<file path="src/rtl/ram_arbiter_if.sv">
// ram_arbiter_if: request/ack bundle of the fetch and memory stages plus the RAM bus.
// master = requesters and RAM side, slave = the arbiter.
interface ram_arbiter_if;
   logic        i_req;
   logic [31:0] i_addr;
   logic        i_ack;
   logic [31:0] i_rdata;
   logic        d_req;
   logic        d_we;
   logic [31:0] d_addr;
   logic [31:0] d_wdata;
   logic        d_ack;
   logic [31:0] d_rdata;
   logic [31:0] ram_address;
   logic [31:0] ram_data_in;
   logic        ram_write_enable;
   logic [31:0] ram_data_out;
   logic        busy;
   logic        owner;

   modport master (
      output i_req, i_addr, d_req, d_we, d_addr, d_wdata, ram_data_out,
      input  i_ack, i_rdata, d_ack, d_rdata, ram_address, ram_data_in, ram_write_enable, busy, owner
   );

   modport slave (
      input  i_req, i_addr, d_req, d_we, d_addr, d_wdata, ram_data_out,
      output i_ack, i_rdata, d_ack, d_rdata, ram_address, ram_data_in, ram_write_enable, busy, owner
   );
endinterface

</file>
<file path="src/rtl/ram_arbiter.sv">
// ram_arbiter: shares the single-ported RAM between instruction fetch and the data port.
// Data has priority; a starve counter forces an instruction grant after STARVE_LIMIT data wins.
module ram_arbiter #(
   parameter int RAM_LATENCY  = 1,
   parameter int STARVE_LIMIT = 4
) (
   input logic          clk,
   input logic          rst,
   ram_arbiter_if.slave bus
);
   typedef enum logic [1:0] {IDLE, ACCESS, DONE} state_t;
   state_t     state;
   logic [3:0] cnt;
   logic [3:0] starve;
   logic       is_write;
   logic       grant_i;

   always_comb grant_i = bus.i_req && (!bus.d_req || starve == 4'(STARVE_LIMIT));

   always_ff @(posedge clk or posedge rst) begin
      if (rst) begin
         state                <= IDLE;
         cnt                  <= '0;
         starve               <= '0;
         is_write             <= 1'b0;
         bus.i_ack            <= 1'b0;
         bus.d_ack            <= 1'b0;
         bus.i_rdata          <= '0;
         bus.d_rdata          <= '0;
         bus.ram_address      <= '0;
         bus.ram_data_in      <= '0;
         bus.ram_write_enable <= 1'b0;
         bus.busy             <= 1'b0;
         bus.owner            <= 1'b0;
      end else begin
         case (state)
            IDLE: begin
               // a data win while instruction waits cannot happen at the limit, so +1 never overflows it
               starve <= (bus.i_req && !grant_i) ? starve + 4'd1 : '0;
               if (bus.i_req || bus.d_req) begin
                  bus.ram_address      <= grant_i ? bus.i_addr : bus.d_addr;
                  if (!grant_i) bus.ram_data_in <= bus.d_wdata;
                  bus.ram_write_enable <= !grant_i && bus.d_we;
                  is_write             <= !grant_i && bus.d_we;
                  bus.owner            <= !grant_i;
                  bus.busy             <= 1'b1;
                  cnt                  <= 4'(RAM_LATENCY - 1);
                  state                <= ACCESS;
               end
            end
            ACCESS: begin
               bus.ram_write_enable <= 1'b0;
               cnt                  <= cnt - 4'd1;
               if (cnt == 4'd0) begin
                  if (!is_write && bus.owner)  bus.d_rdata <= bus.ram_data_out;
                  if (!is_write && !bus.owner) bus.i_rdata <= bus.ram_data_out;
                  bus.i_ack <= !bus.owner;
                  bus.d_ack <= bus.owner;
                  state     <= DONE;
               end
            end
            DONE: begin
               bus.i_ack <= 1'b0;
               bus.d_ack <= 1'b0;
               bus.busy  <= 1'b0;
               state     <= IDLE;
            end
            default: state <= IDLE;
         endcase
      end
   end
endmodule

</file>
<file path="src/flat_wrapper.sv">
// flat-port wrapper written by rule: the top's interface ports become plain ports
module ram_arbiter_flat 
#(
   parameter int RAM_LATENCY  = 1,
   parameter int STARVE_LIMIT = 4
)
  (clk, rst, bus_i_req, bus_i_addr, bus_d_req, bus_d_we, bus_d_addr, bus_d_wdata, bus_ram_data_out, bus_i_ack, bus_i_rdata, bus_d_ack, bus_d_rdata, bus_ram_address, bus_ram_data_in, bus_ram_write_enable, bus_busy, bus_owner);
  ram_arbiter_if bus_i ();
  input logic clk;
  input logic rst;
  input wire logic [$bits(bus_i.i_req)-1:0] bus_i_req;
  input wire logic [$bits(bus_i.i_addr)-1:0] bus_i_addr;
  input wire logic [$bits(bus_i.d_req)-1:0] bus_d_req;
  input wire logic [$bits(bus_i.d_we)-1:0] bus_d_we;
  input wire logic [$bits(bus_i.d_addr)-1:0] bus_d_addr;
  input wire logic [$bits(bus_i.d_wdata)-1:0] bus_d_wdata;
  input wire logic [$bits(bus_i.ram_data_out)-1:0] bus_ram_data_out;
  output wire logic [$bits(bus_i.i_ack)-1:0] bus_i_ack;
  output wire logic [$bits(bus_i.i_rdata)-1:0] bus_i_rdata;
  output wire logic [$bits(bus_i.d_ack)-1:0] bus_d_ack;
  output wire logic [$bits(bus_i.d_rdata)-1:0] bus_d_rdata;
  output wire logic [$bits(bus_i.ram_address)-1:0] bus_ram_address;
  output wire logic [$bits(bus_i.ram_data_in)-1:0] bus_ram_data_in;
  output wire logic [$bits(bus_i.ram_write_enable)-1:0] bus_ram_write_enable;
  output wire logic [$bits(bus_i.busy)-1:0] bus_busy;
  output wire logic [$bits(bus_i.owner)-1:0] bus_owner;
  assign bus_i.i_req = bus_i_req;
  assign bus_i.i_addr = bus_i_addr;
  assign bus_i.d_req = bus_d_req;
  assign bus_i.d_we = bus_d_we;
  assign bus_i.d_addr = bus_d_addr;
  assign bus_i.d_wdata = bus_d_wdata;
  assign bus_i.ram_data_out = bus_ram_data_out;
  assign bus_i_ack = bus_i.i_ack;
  assign bus_i_rdata = bus_i.i_rdata;
  assign bus_d_ack = bus_i.d_ack;
  assign bus_d_rdata = bus_i.d_rdata;
  assign bus_ram_address = bus_i.ram_address;
  assign bus_ram_data_in = bus_i.ram_data_in;
  assign bus_ram_write_enable = bus_i.ram_write_enable;
  assign bus_busy = bus_i.busy;
  assign bus_owner = bus_i.owner;
  ram_arbiter #(.RAM_LATENCY(RAM_LATENCY), .STARVE_LIMIT(STARVE_LIMIT)) u_core (.clk(clk), .rst(rst), .bus(bus_i));
endmodule
</file>
<file path="config.mk">
export PLATFORM = asap7
export DESIGN_NAME = ram_arbiter_flat
export DESIGN_NICKNAME = d
export VERILOG_FILES = /design/src/rtl/ram_arbiter_if.sv /design/src/rtl/ram_arbiter.sv /design/src/flat_wrapper.sv
export SDC_FILE = /design/constraint.sdc
export NUM_CORES = 1
export LEC_CHECK = 0
export BUFFER_PORTS_ARGS = -buffer_cell BUFx2_ASAP7_75t_R
export CAP_MARGIN = 20
export CORE_MARGIN = 3
export CORE_UTILIZATION = 57
export CORNER = WC
export DETAILED_ROUTE_END_ITERATION = 8
export PLACE_DENSITY = 0.88
export SLEW_MARGIN = 25
export SYNTH_ARGS = -nofsm -noshare
export SYNTH_HDL_FRONTEND = slang
export SYNTH_SLANG_ARGS = --single-unit
export TNS_END_PERCENT = 30
</file>
<file path="constraint.sdc">
# times in ps, capacitances in fF
create_clock -name clk -period 1040 [get_ports clk]
set_input_delay 0 -clock clk [delete_from_list [all_inputs] [get_ports clk]]
set_output_delay 0 -clock clk [all_outputs]
set_load 2 [all_outputs]
</file>
* Word level (Yosys, flattened, before mapping)
Index checks and enable logic that the tools add are counted.
Operators by class: add/subtract/negate cells 2, equal/unequal tests 5, mux-type cells 15, reduce and logical (&&, ||, !) cells 24, bitwise logic cells 1
Operators with widths (count):
- $mux W32 | 1
- $reduce_and A2 Y1 | 5
- $reduce_and A3 Y1 | 3
- $mux W4 | 2
- $pmux W1 S2 | 4
- $pmux W4 S2 | 1
- $reduce_bool A2 Y1 | 3
- $logic_and A1 B1 Y1 | 5
- $add A4 B1 Y4 const B | 1
- $eq A4 B3 Y1 const B | 1
- $logic_not A1 Y1 | 4
- $logic_not A4 Y1 | 1
- $mux W1 | 4
- $mux W2 | 2
- $ne A2 B1 Y1 const B | 2
- $pmux W2 S2 | 1
- $sub A4 B1 Y4 const B | 1
- $eq A2 B1 Y1 const B | 1
- $eq A2 B2 Y1 const B | 1
- $logic_not A2 Y1 | 1
- $logic_or A1 B1 Y1 | 2
- $not A1 Y1 | 1
Word-level totals: output and inout port bits 133, register bits 144

* Longest topological paths before layout
Gate-level depths: netlist (run 1).
depth in word-level cells 7, gate-level depth with buffers 7

* Worst setup path after synthesis (run 1)
Ideal clock, no wire load.
kind register -> register, start register u_core.state[0], end register u_core.bus.d_rdata[31] (netlist name), arrival 346.8 ps, setup time 34.0 ps, stages on the path, launching flop included 7, data required time 1006.0 ps, buffers on the path 2, slack 659.2 ps, cells stage by stage DFFASRHQNx1 > INVx1 > AND5x2 > BUFx12f > BUFx12f > AO21x1 > OA21x2
On the way: longest elaborated chain between the ends 2
Ends and longest elaborated chain:
- start, declared | line ram_arbiter.sv:12 | state_t state;
- start signal, assigned | line ram_arbiter.sv:22 | state <= IDLE;
- start signal, assigned | line ram_arbiter.sv:48 | state <= ACCESS;
- start signal, assigned | line ram_arbiter.sv:59 | state <= DONE;
- $eq A2 B1 Y1 | line ram_arbiter.sv:36 | case (state)
- $reduce_and A3 Y1 (no source line)
No other way between the ends. A chain may end at the register's enable or synchronous reset.

* Worst setup path in the final report (run 1)
start register u_core.starve[1], end register u_core.bus.ram_data_in[21] (netlist name)
On the way: longest elaborated chain between the ends 5
Ends and longest elaborated chain:
- start, declared | line ram_arbiter.sv:14 | logic [3:0] starve;
- start signal, assigned | line ram_arbiter.sv:39 | starve <= (bus.i_req && !grant_i) ? starve + 4'd1 : '0;
- $eq A4 B3 Y1 | line ram_arbiter.sv:18 | always_comb grant_i = bus.i_req && (!bus.d_req || starve == 4'(STARVE_LIMIT));
- $logic_or A1 B1 Y1 | line ram_arbiter.sv:18
- $logic_and A1 B1 Y1 | line ram_arbiter.sv:18
- $not A1 Y1 (no source line)
- $reduce_and A3 Y1 (no source line)
No other way between the ends.

==> results by group, run 1 <==
Worst setup path
  • Kind of end point of the critical path: flip-flop
  • Critical Path Most Common Cell: BUFx2
  • Critical Path Slowest Stage Cell: AO21x2
  • Worst setup SP type: flip-flop
  • CP bufs+invs: 2
  • Crit path DAT: 803 ps
  • WS Path Type: reg2reg
  • Worst EP required: roughly 1200 ps
  • CP Cell Sequence: AND2x2, AO31x2, AO21x2, BUFx2, AOI22x1, BUFx2
  • Critical path's largest stage delay: 138 ps
  • Cell family with most CP delay: compound AO/OA/AOI/OAI gates
  • CP Max Fanout: 34

Clock tree
  • H-tree levels: 4
  • Clock Sinks: 144
  • Clk buf depth: 2
  • Worst-skew pair later-pin latency: about 130 ps
  • CTS tree: done
  • Clock Pin Slew Worst Setup and Hold Paths: 27 ps
  • Cts bufs inserted: 17
  • CTS root buffer: BUFx4

Synth
  • Syn Inst Count: 724
  • Warnings from Yosys: 1
  • Synth Register Bits: 144
  • Synth cell types: 31
  • Seq/Total Area, Yosys: 0.517
  • Ys async rst share: 1.00
  • Top FF cell, synth: DFFASRHQNx1
  • Syn Area/Cell: roughly 0.15 µm²
  • Cell Area, Synth: 106 µm²

Cells and area
  • Final Util: 0.955
  • Final nets: 1733
  • Filler cells: roughly 360
  • Ratio of cells with drive above 1 in the final layout: 0.592
  • Area delta synth->final: 62.2%
  • Diode count: 0
  • Area of the multi-input gates: a little under 40 µm²
  • Post-route cell area: 171 µm²
  • Register Area: 54.6 µm²

Status
  • Status: finished clean

Place
  • Placement Cell Area: 129 µm²
  • Pre-CTS setup slack: 447 ps
  • Placer congestion estimate: 0.578
  • Port Buf Inserts: 265
  • Final HPWL DP: 2270 µm

Detailed routing
  • Initial DRC Count: 403
  • DR WL M4: around 1000 µm
  • WL M3: 2560 µm
  • M2 WL: 1120 µm
  • Via count: 12800
  • Antenna viol nets, final: 0
  • Residual DRC: 0
  • Drt via density: 7.46
  • First-pass iteration count of the detailed router: 4
  • DR WL/cell: 3.09 µm
  • Drt total wl: 5280 µm

Floorplanning
  • Rows: 49
  • Full die area: 385 µm²
  • Die Y-Extent: 19.6 µm
  • Num ports: 266
  • Core area: between 150 and 200 µm²
  • Initial core utilization: 0.589
  • Die Span X: 19.6 µm

Global routing
  • Total Routing Usage GR: 0.110
  • Vias in the first global route: roughly 9300
  • Global-route wire length before repair: 5340 µm
  • Congestion Overflow GR: 0
  • Pin count of the biggest net entering global routing: 81

STA
  • RSZ-0062 raised after global routing: false
  • Tcrit/Tclk final: 0.660
  • Skew final: 8.67 ps
  • Number of setup violations in the final report: 0
  • Minimum clock period: 686 ps
  • Max-slew headroom: 0.278
  • Final Hold Fails: 0
  • Worst-Margin Slew: 231 ps
  • Slew Limit Fails: 0
  • Setup WS post-layout: 354 ps
  • Maximum clock rate: ~1500 MHz
  • Setup TNS: 0 ps

Power
  • Peak supply drop: 0.00199 V
  • Cell Pwr Density: 5130 nW/µm²
  • Static leakage: 1830 nW
  • Power, Total: just under 0.9 mW

Job
  • Max_cap viols: 0

Worst hold path
  • Hold Path Class: in2reg
==> through the flow <==
stage,hold slack [ps],cells
after floorplan,11.4,867
after global placement,39.7,1183
after detailed placement,40.6,1183
after CTS,-87.2,1461
after global routing,-0.0107,1711
final,0.864,1711
==> worst paths after layout <==
check,from,to,slack (ps),depth (start not counted)
hold reg to reg,u_core.bus.busy,u_core.bus.busy,95,1
setup reg to reg,u_core.starve[1],u_core.bus.ram_data_in[21],354,6
setup / recovery,u_core.starve[1],u_core.bus.ram_data_in[21],354,6
hold / removal,bus_d_addr[10],u_core.bus.ram_address[10],0.9,5
max in group asynchronous,rst,u_core.bus.ram_data_in[1],768,11
min in group asynchronous,rst,u_core.bus.i_rdata[27],20,7
==> layout make-up <==
type | count | share of cell area
Multi-Input combinational cell | 379 | 0.225
Inverter | 143 | 0.0368
Sequential cell | 144 | 0.319
Tap cell | 98 | 0.0167
Tie cell | 144 | 0.0368
Clock inverter | 8 | 0.00366
Timing Repair Buffer | 771 | 0.337
Clock buffer | 24 | 0.0254
==> worst min-delay path, stage by stage <==
cell     delay, ps
BUFx2           19
BUFx2           23
OA211x2         32
OR3x1           22
BUFx2           26
==> cells by family after synthesis <==
kind of cell / Yosys count / synth area share
DFF: 144 / 0.517
and+or+nand+nor: 167 / 0.148
other: 1 / 0.000414
AOI/OAI and AO/OA: 212 / 0.217
buffers and inverters: 200 / 0.118
==> flip-flops by register name (all words and copies together), names as in the netlist <==
signal                       cells
u_core.bus.d_ack                 1
u_core.bus.d_rdata              32
u_core.bus.i_ack                 1
u_core.bus.i_rdata              32
u_core.starve                    4
u_core.state                     2
u_core.bus.ram_write_enable      1
u_core.bus.ram_data_in          32
u_core.bus.busy                  1
u_core.cnt                       4
u_core.is_write                  1
u_core.bus.owner                 1
u_core.bus.ram_address          32
==> synthesized netlist by cell type (4+ instances only) <==
cell,n,share of area
NAND2x1,9,0.0075
OR3x2,4,0.0039
AOI22x1,32,0.044
NOR2x1,38,0.031
AND4x1,35,0.034
OR3x1,33,0.027
AND3x1,4,0.0033
AO21x1,71,0.059
BUFx3,21,0.017
OA211x2,32,0.035
BUFx2,22,0.015
OA21x2,68,0.066
INVx1,143,0.059
AND2x2,37,0.031
DFFASRHQNx1,144,0.52
BUFx6f,8,0.011
BUFx12f,6,0.015
==> where the power goes <==
group / leakage, nW / switching [mW] / total, mW / internal, mW
combinational: 1370 / 0.248 / 0.490 / 0.241
clock: 97.0 / 0.0546 / 0.124 / 0.0691
sequential: 358 / 0.0405 / 0.265 / 0.224
==> layer usage <==
| metal | share of wire | up-vias | GRT usage |
|---|---|---|---|
| M7 | 0 | - | 0 |
| M6 | 0.0011 | 0 | 0 |
| M5 | 0.11 | 9 | 0.0543 |
| M4 | 0.19 | 434 | 0.0695 |
| M3 | 0.49 | 1988 | 0.229 |
| M2 | 0.21 | 6342 | 0.189 |
| M1 | - | 3991 | - |
==> placed cells by master (no fill, tap or decap), types with 4 or more instances in the layout <==
cell type | synthesis | layout
BUFx12f | 6 | 4
TIEHIx1 | 1 | 144
AND4x1 | 35 | 35
OA211x2 | 32 | 32
NAND2x1 | 9 | 9
BUFx10 | 0 | 19
INVx1 | 143 | 142
BUFx2 | 22 | 764
AND3x1 | 4 | 4
INVx3 | 0 | 5
OR3x2 | 4 | 4
NOR2x1 | 38 | 38
AO21x1 | 71 | 70
INVx4 | 0 | 4
AOI22x1 | 32 | 32
OR3x1 | 33 | 33
AND2x2 | 37 | 37
DFFASRHQNx1 | 144 | 144
OA21x2 | 68 | 68
==> timing repair <==
action	4_1_cts	5_1_grt
endpoints found under the hold margin	198	129
setup buffers	0	0
hold buffers	246	242
resized for setup	0	0
(Power assumes the default switching activity.)
==> run 2, diff against run 1 <==
CORE_UTILIZATION = 53   (was 57)
PLACE_DENSITY = 0.83   (was 0.88)
clock period = 676 ps   (was 1040 ps; I/O delays follow)
==> run 2 against run 1 <==
Clock power is 56% higher; critical path depth up 1; cell count is 0.23% higher; cell area down 0.21%; global-route usage shrank 1.1 points; clock skew increased by 1.8 ps; sequential power up 51%; worst hold slack better by 6.3 ps; routed wire length fell by 15%; combinational power rose by 48%; critical path type unchanged.
==> results by group, run 2 (synthesized netlist as in run 1, its figures left out) <==
Worst setup path
  • Kind of end point of the critical path: flip-flop (unchanged)
  • WS Path Type: reg2reg (unchanged)
  • CP Max Fanout: 39 (was 34)
  • Worst setup SP type: flip-flop (unchanged)
  • Flop-to-flop setup slack: 107 ps (was 354 ps)
  • Worst EP required: 772 ps (was 1157 ps)
  • Worst r2r dst: u_core.bus.ram_data_in[21] (unchanged)
  • Worst r2r src: u_core.state[1] (was u_core.starve[1])
  • Crit path DAT: 665 ps (was 803 ps)
  • Register-to-Register Path Depth: 7 (was 6)

Job
  • Max_cap viols: 0 (unchanged)

Detailed routing
  • WL M3: 2200 µm (was 2560 µm)
  • DR WL M4: 757 µm (was 1010 µm)
  • M2 WL: 1090 µm (was 1120 µm)
  • Via count: 11600 (was 12800)
  • Residual DRC: 0 (unchanged)
  • Antenna viol nets, final: 0 (unchanged)
  • DR WL/cell: 2.62 µm (was 3.09 µm)
  • First-pass iteration count of the detailed router: 4 (unchanged)
  • Drt via density: 6.77 (was 7.46)
  • Drt total wl: 4500 µm (was 5280 µm)
  • Initial DRC Count: 274 (was 403)

Power
  • Cell Pwr Density: 7700 nW/µm² (was 5130 nW/µm²)
  • Sw Ratio: 0.377 (was 0.390)
  • P_int: 0.819 mW (was 0.534 mW)
  • Clock network fraction of total power: 0.147 (was 0.141)
  • Peak supply drop: 0.00296 V (was 0.00199 V)
  • Static leakage: 1810 nW (was 1830 nW)
  • P_sw: 0.496 mW (was 0.343 mW)
  • Sequential share of power: 0.303 (was 0.302)
  • Combinational Power Share: 0.550 (was 0.557)

Place
  • Placer congestion estimate: 0.576 (was 0.578)
  • Cell count after placement: 1191 (was 1183)
  • Placement Cell Area: 129 µm² (about the same)
  • Final HPWL DP: 2280 µm (was 2270 µm)
  • Port Buf Inserts: 265 (unchanged)

STA
  • Max-slew headroom: 0.316 (was 0.278)
  • Minimum clock period: 569 ps (was 686 ps)
  • Setup TNS: 0 ps (unchanged)
  • Worst-Margin Slew: 219 ps (was 231 ps)
  • RSZ-0062 raised after global routing: false (unchanged)
  • Slew Limit Fails: 0 (unchanged)
  • Skew final: 10.4 ps (was 8.67 ps)
  • Tcrit/Tclk final: 0.842 (was 0.660)
  • Number of setup violations in the final report: 0 (unchanged)
  • Final Hold Fails: 0 (unchanged)
  • Maximum clock rate: 1760 MHz (was 1460 MHz)

Worst hold path
  • Worst hold path depth: 7 (was 5)
  • WHS Endpoint: u_core.bus.ram_data_in[8] (was u_core.bus.ram_address[10])
  • Min-Delay Startpoint: bus_d_wdata[8] (was bus_d_addr[10])
  • Hold Path Class: in2reg (unchanged)

Cells and area
  • Final Util: 0.884 (was 0.955)
  • Area delta synth->final: 61.9% (was 62.2%)
  • Cell Count, Final, Fillers Out: 1715 (was 1711)
  • Most frequent cells in the layout: BUFx2, DFFASRHQNx1, TIEHIx1 (unchanged)
  • Most common cell after layout, fill and taps aside: BUFx2 (unchanged)
  • Ratio of cells with drive above 1 in the final layout: 0.592 (unchanged)
  • Diode count: 0 (unchanged)
  • Post-route cell area: 171 µm² (about the same)
  • Final nets: 1733 (unchanged)
  • Filler cells: 628 (was 361)

Clock tree
  • CTS root buffer: BUFx4 (unchanged)
  • Worst-skew pair later-pin latency: 126 ps (about the same)
  • Clock Sinks: 144 (unchanged)
  • CTS tree: done (unchanged)
  • Clk buf depth: 2 (unchanged)
  • Cts repair resizes: 0 (unchanged)
  • Cts bufs inserted: 17 (unchanged)
  • H-tree levels: 4 (unchanged)
  • Clock Pin Slew Worst Setup and Hold Paths: 26 ps (was 27 ps)

Global routing
  • Vias in the first global route: 9063 (was 9307)
  • Global-route wire length before repair: 5120 µm (was 5340 µm)
  • Total Routing Usage GR: 0.0998 (was 0.110)
  • Congestion Overflow GR: 0 (unchanged)
  • Pin count of the biggest net entering global routing: 97 (was 81)

Floorplanning
  • Die Y-Extent: 20.1 µm (was 19.6 µm)
  • Full die area: 405 µm² (was 385 µm²)
  • Num ports: 266 (unchanged)
  • Rows: 51 (was 49)
  • Die Span X: 20.1 µm (was 19.6 µm)
  • Initial core utilization: 0.546 (was 0.589)
  • Core area: 193 µm² (was 179 µm²)

Status
  • Status: finished clean (unchanged)
[run 2: routing by layer]
layer | up-vias | GRT usage
M7 | - | 0
M6 | 0 | 0
M5 | 2 | 0.0599
M4 | 297 | 0.0685
M3 | 1440 | 0.184
M2 | 5873 | 0.183
M1 | 3991 | -
[run 2: worst max path at each step]
stage | start | to | slack, ps | cells after the start
after floorplan | u_core.state[0] | u_core.bus.d_rdata[31] | 295 | 6
after global placement | u_core.state[1] | u_core.bus.ram_address[3] | 200 | 5
after detailed placement | u_core.state[1] | u_core.bus.ram_address[25] | 196 | 5
after CTS | u_core.state[1] | u_core.bus.ram_data_in[24] | 145 | 7
after global routing | u_core.state[1] | u_core.bus.ram_data_in[21] | 106 | 7
final | u_core.state[1] | u_core.bus.ram_data_in[21] | 107 | 7
[run 2: area by class of cell]
class | count | area [µm²] | area share
clock buffers | 22 | 4.26 | 0.0249
clock inverters | 10 | 0.889 | 0.00520
inverters | 143 | 6.33 | 0.0370
multi-input cells | 379 | 38.5 | 0.225
flip-flops and latches | 144 | 54.6 | 0.319
well taps | 102 | 2.97 | 0.0174
tie cells | 144 | 6.30 | 0.0369
repair buffers | 771 | 57.0 | 0.334
[run 2: power by group through the flow]
stage / clock [mW] / combinational, mW / sequential (mW)
global placement: 0 / 0.563 / 0.394
CTS: 0.189 / 0.640 / 0.392
global route: 0.199 / 0.751 / 0.402
floorplan: 0 / 0.441 / 0.389
finish: 0.193 / 0.724 / 0.399
detailed placement: 0 / 0.570 / 0.395
[run 2: critical path: stages (launching register included)]
cell and delay, ps:
DFFASRHQNx1 132, NAND2x1 69, AO21x2 73, BUFx3 106
NOR2x1 41, BUFx2 42, AOI22x1 28, BUFx2 42
[run 2: through the flow]
step | power, mW | hold slack [ps] | setup WS [ps]
3_5_place_dp | 0.965 | 40.5 | 196
2_1_floorplan | 0.829 | 11.4 | 295
6_report | 1.32 | 7.20 | 107
5_1_grt | 1.35 | 4.46 | 106
3_3_place_gp | 0.957 | 39.6 | 200
4_1_cts | 1.22 | -89.2 | 145
[run 2: repair_timing]
item,4_1_cts,5_1_grt
setup buffers,0,0
hold buffers,247,243
hold endpoints to repair,232,195
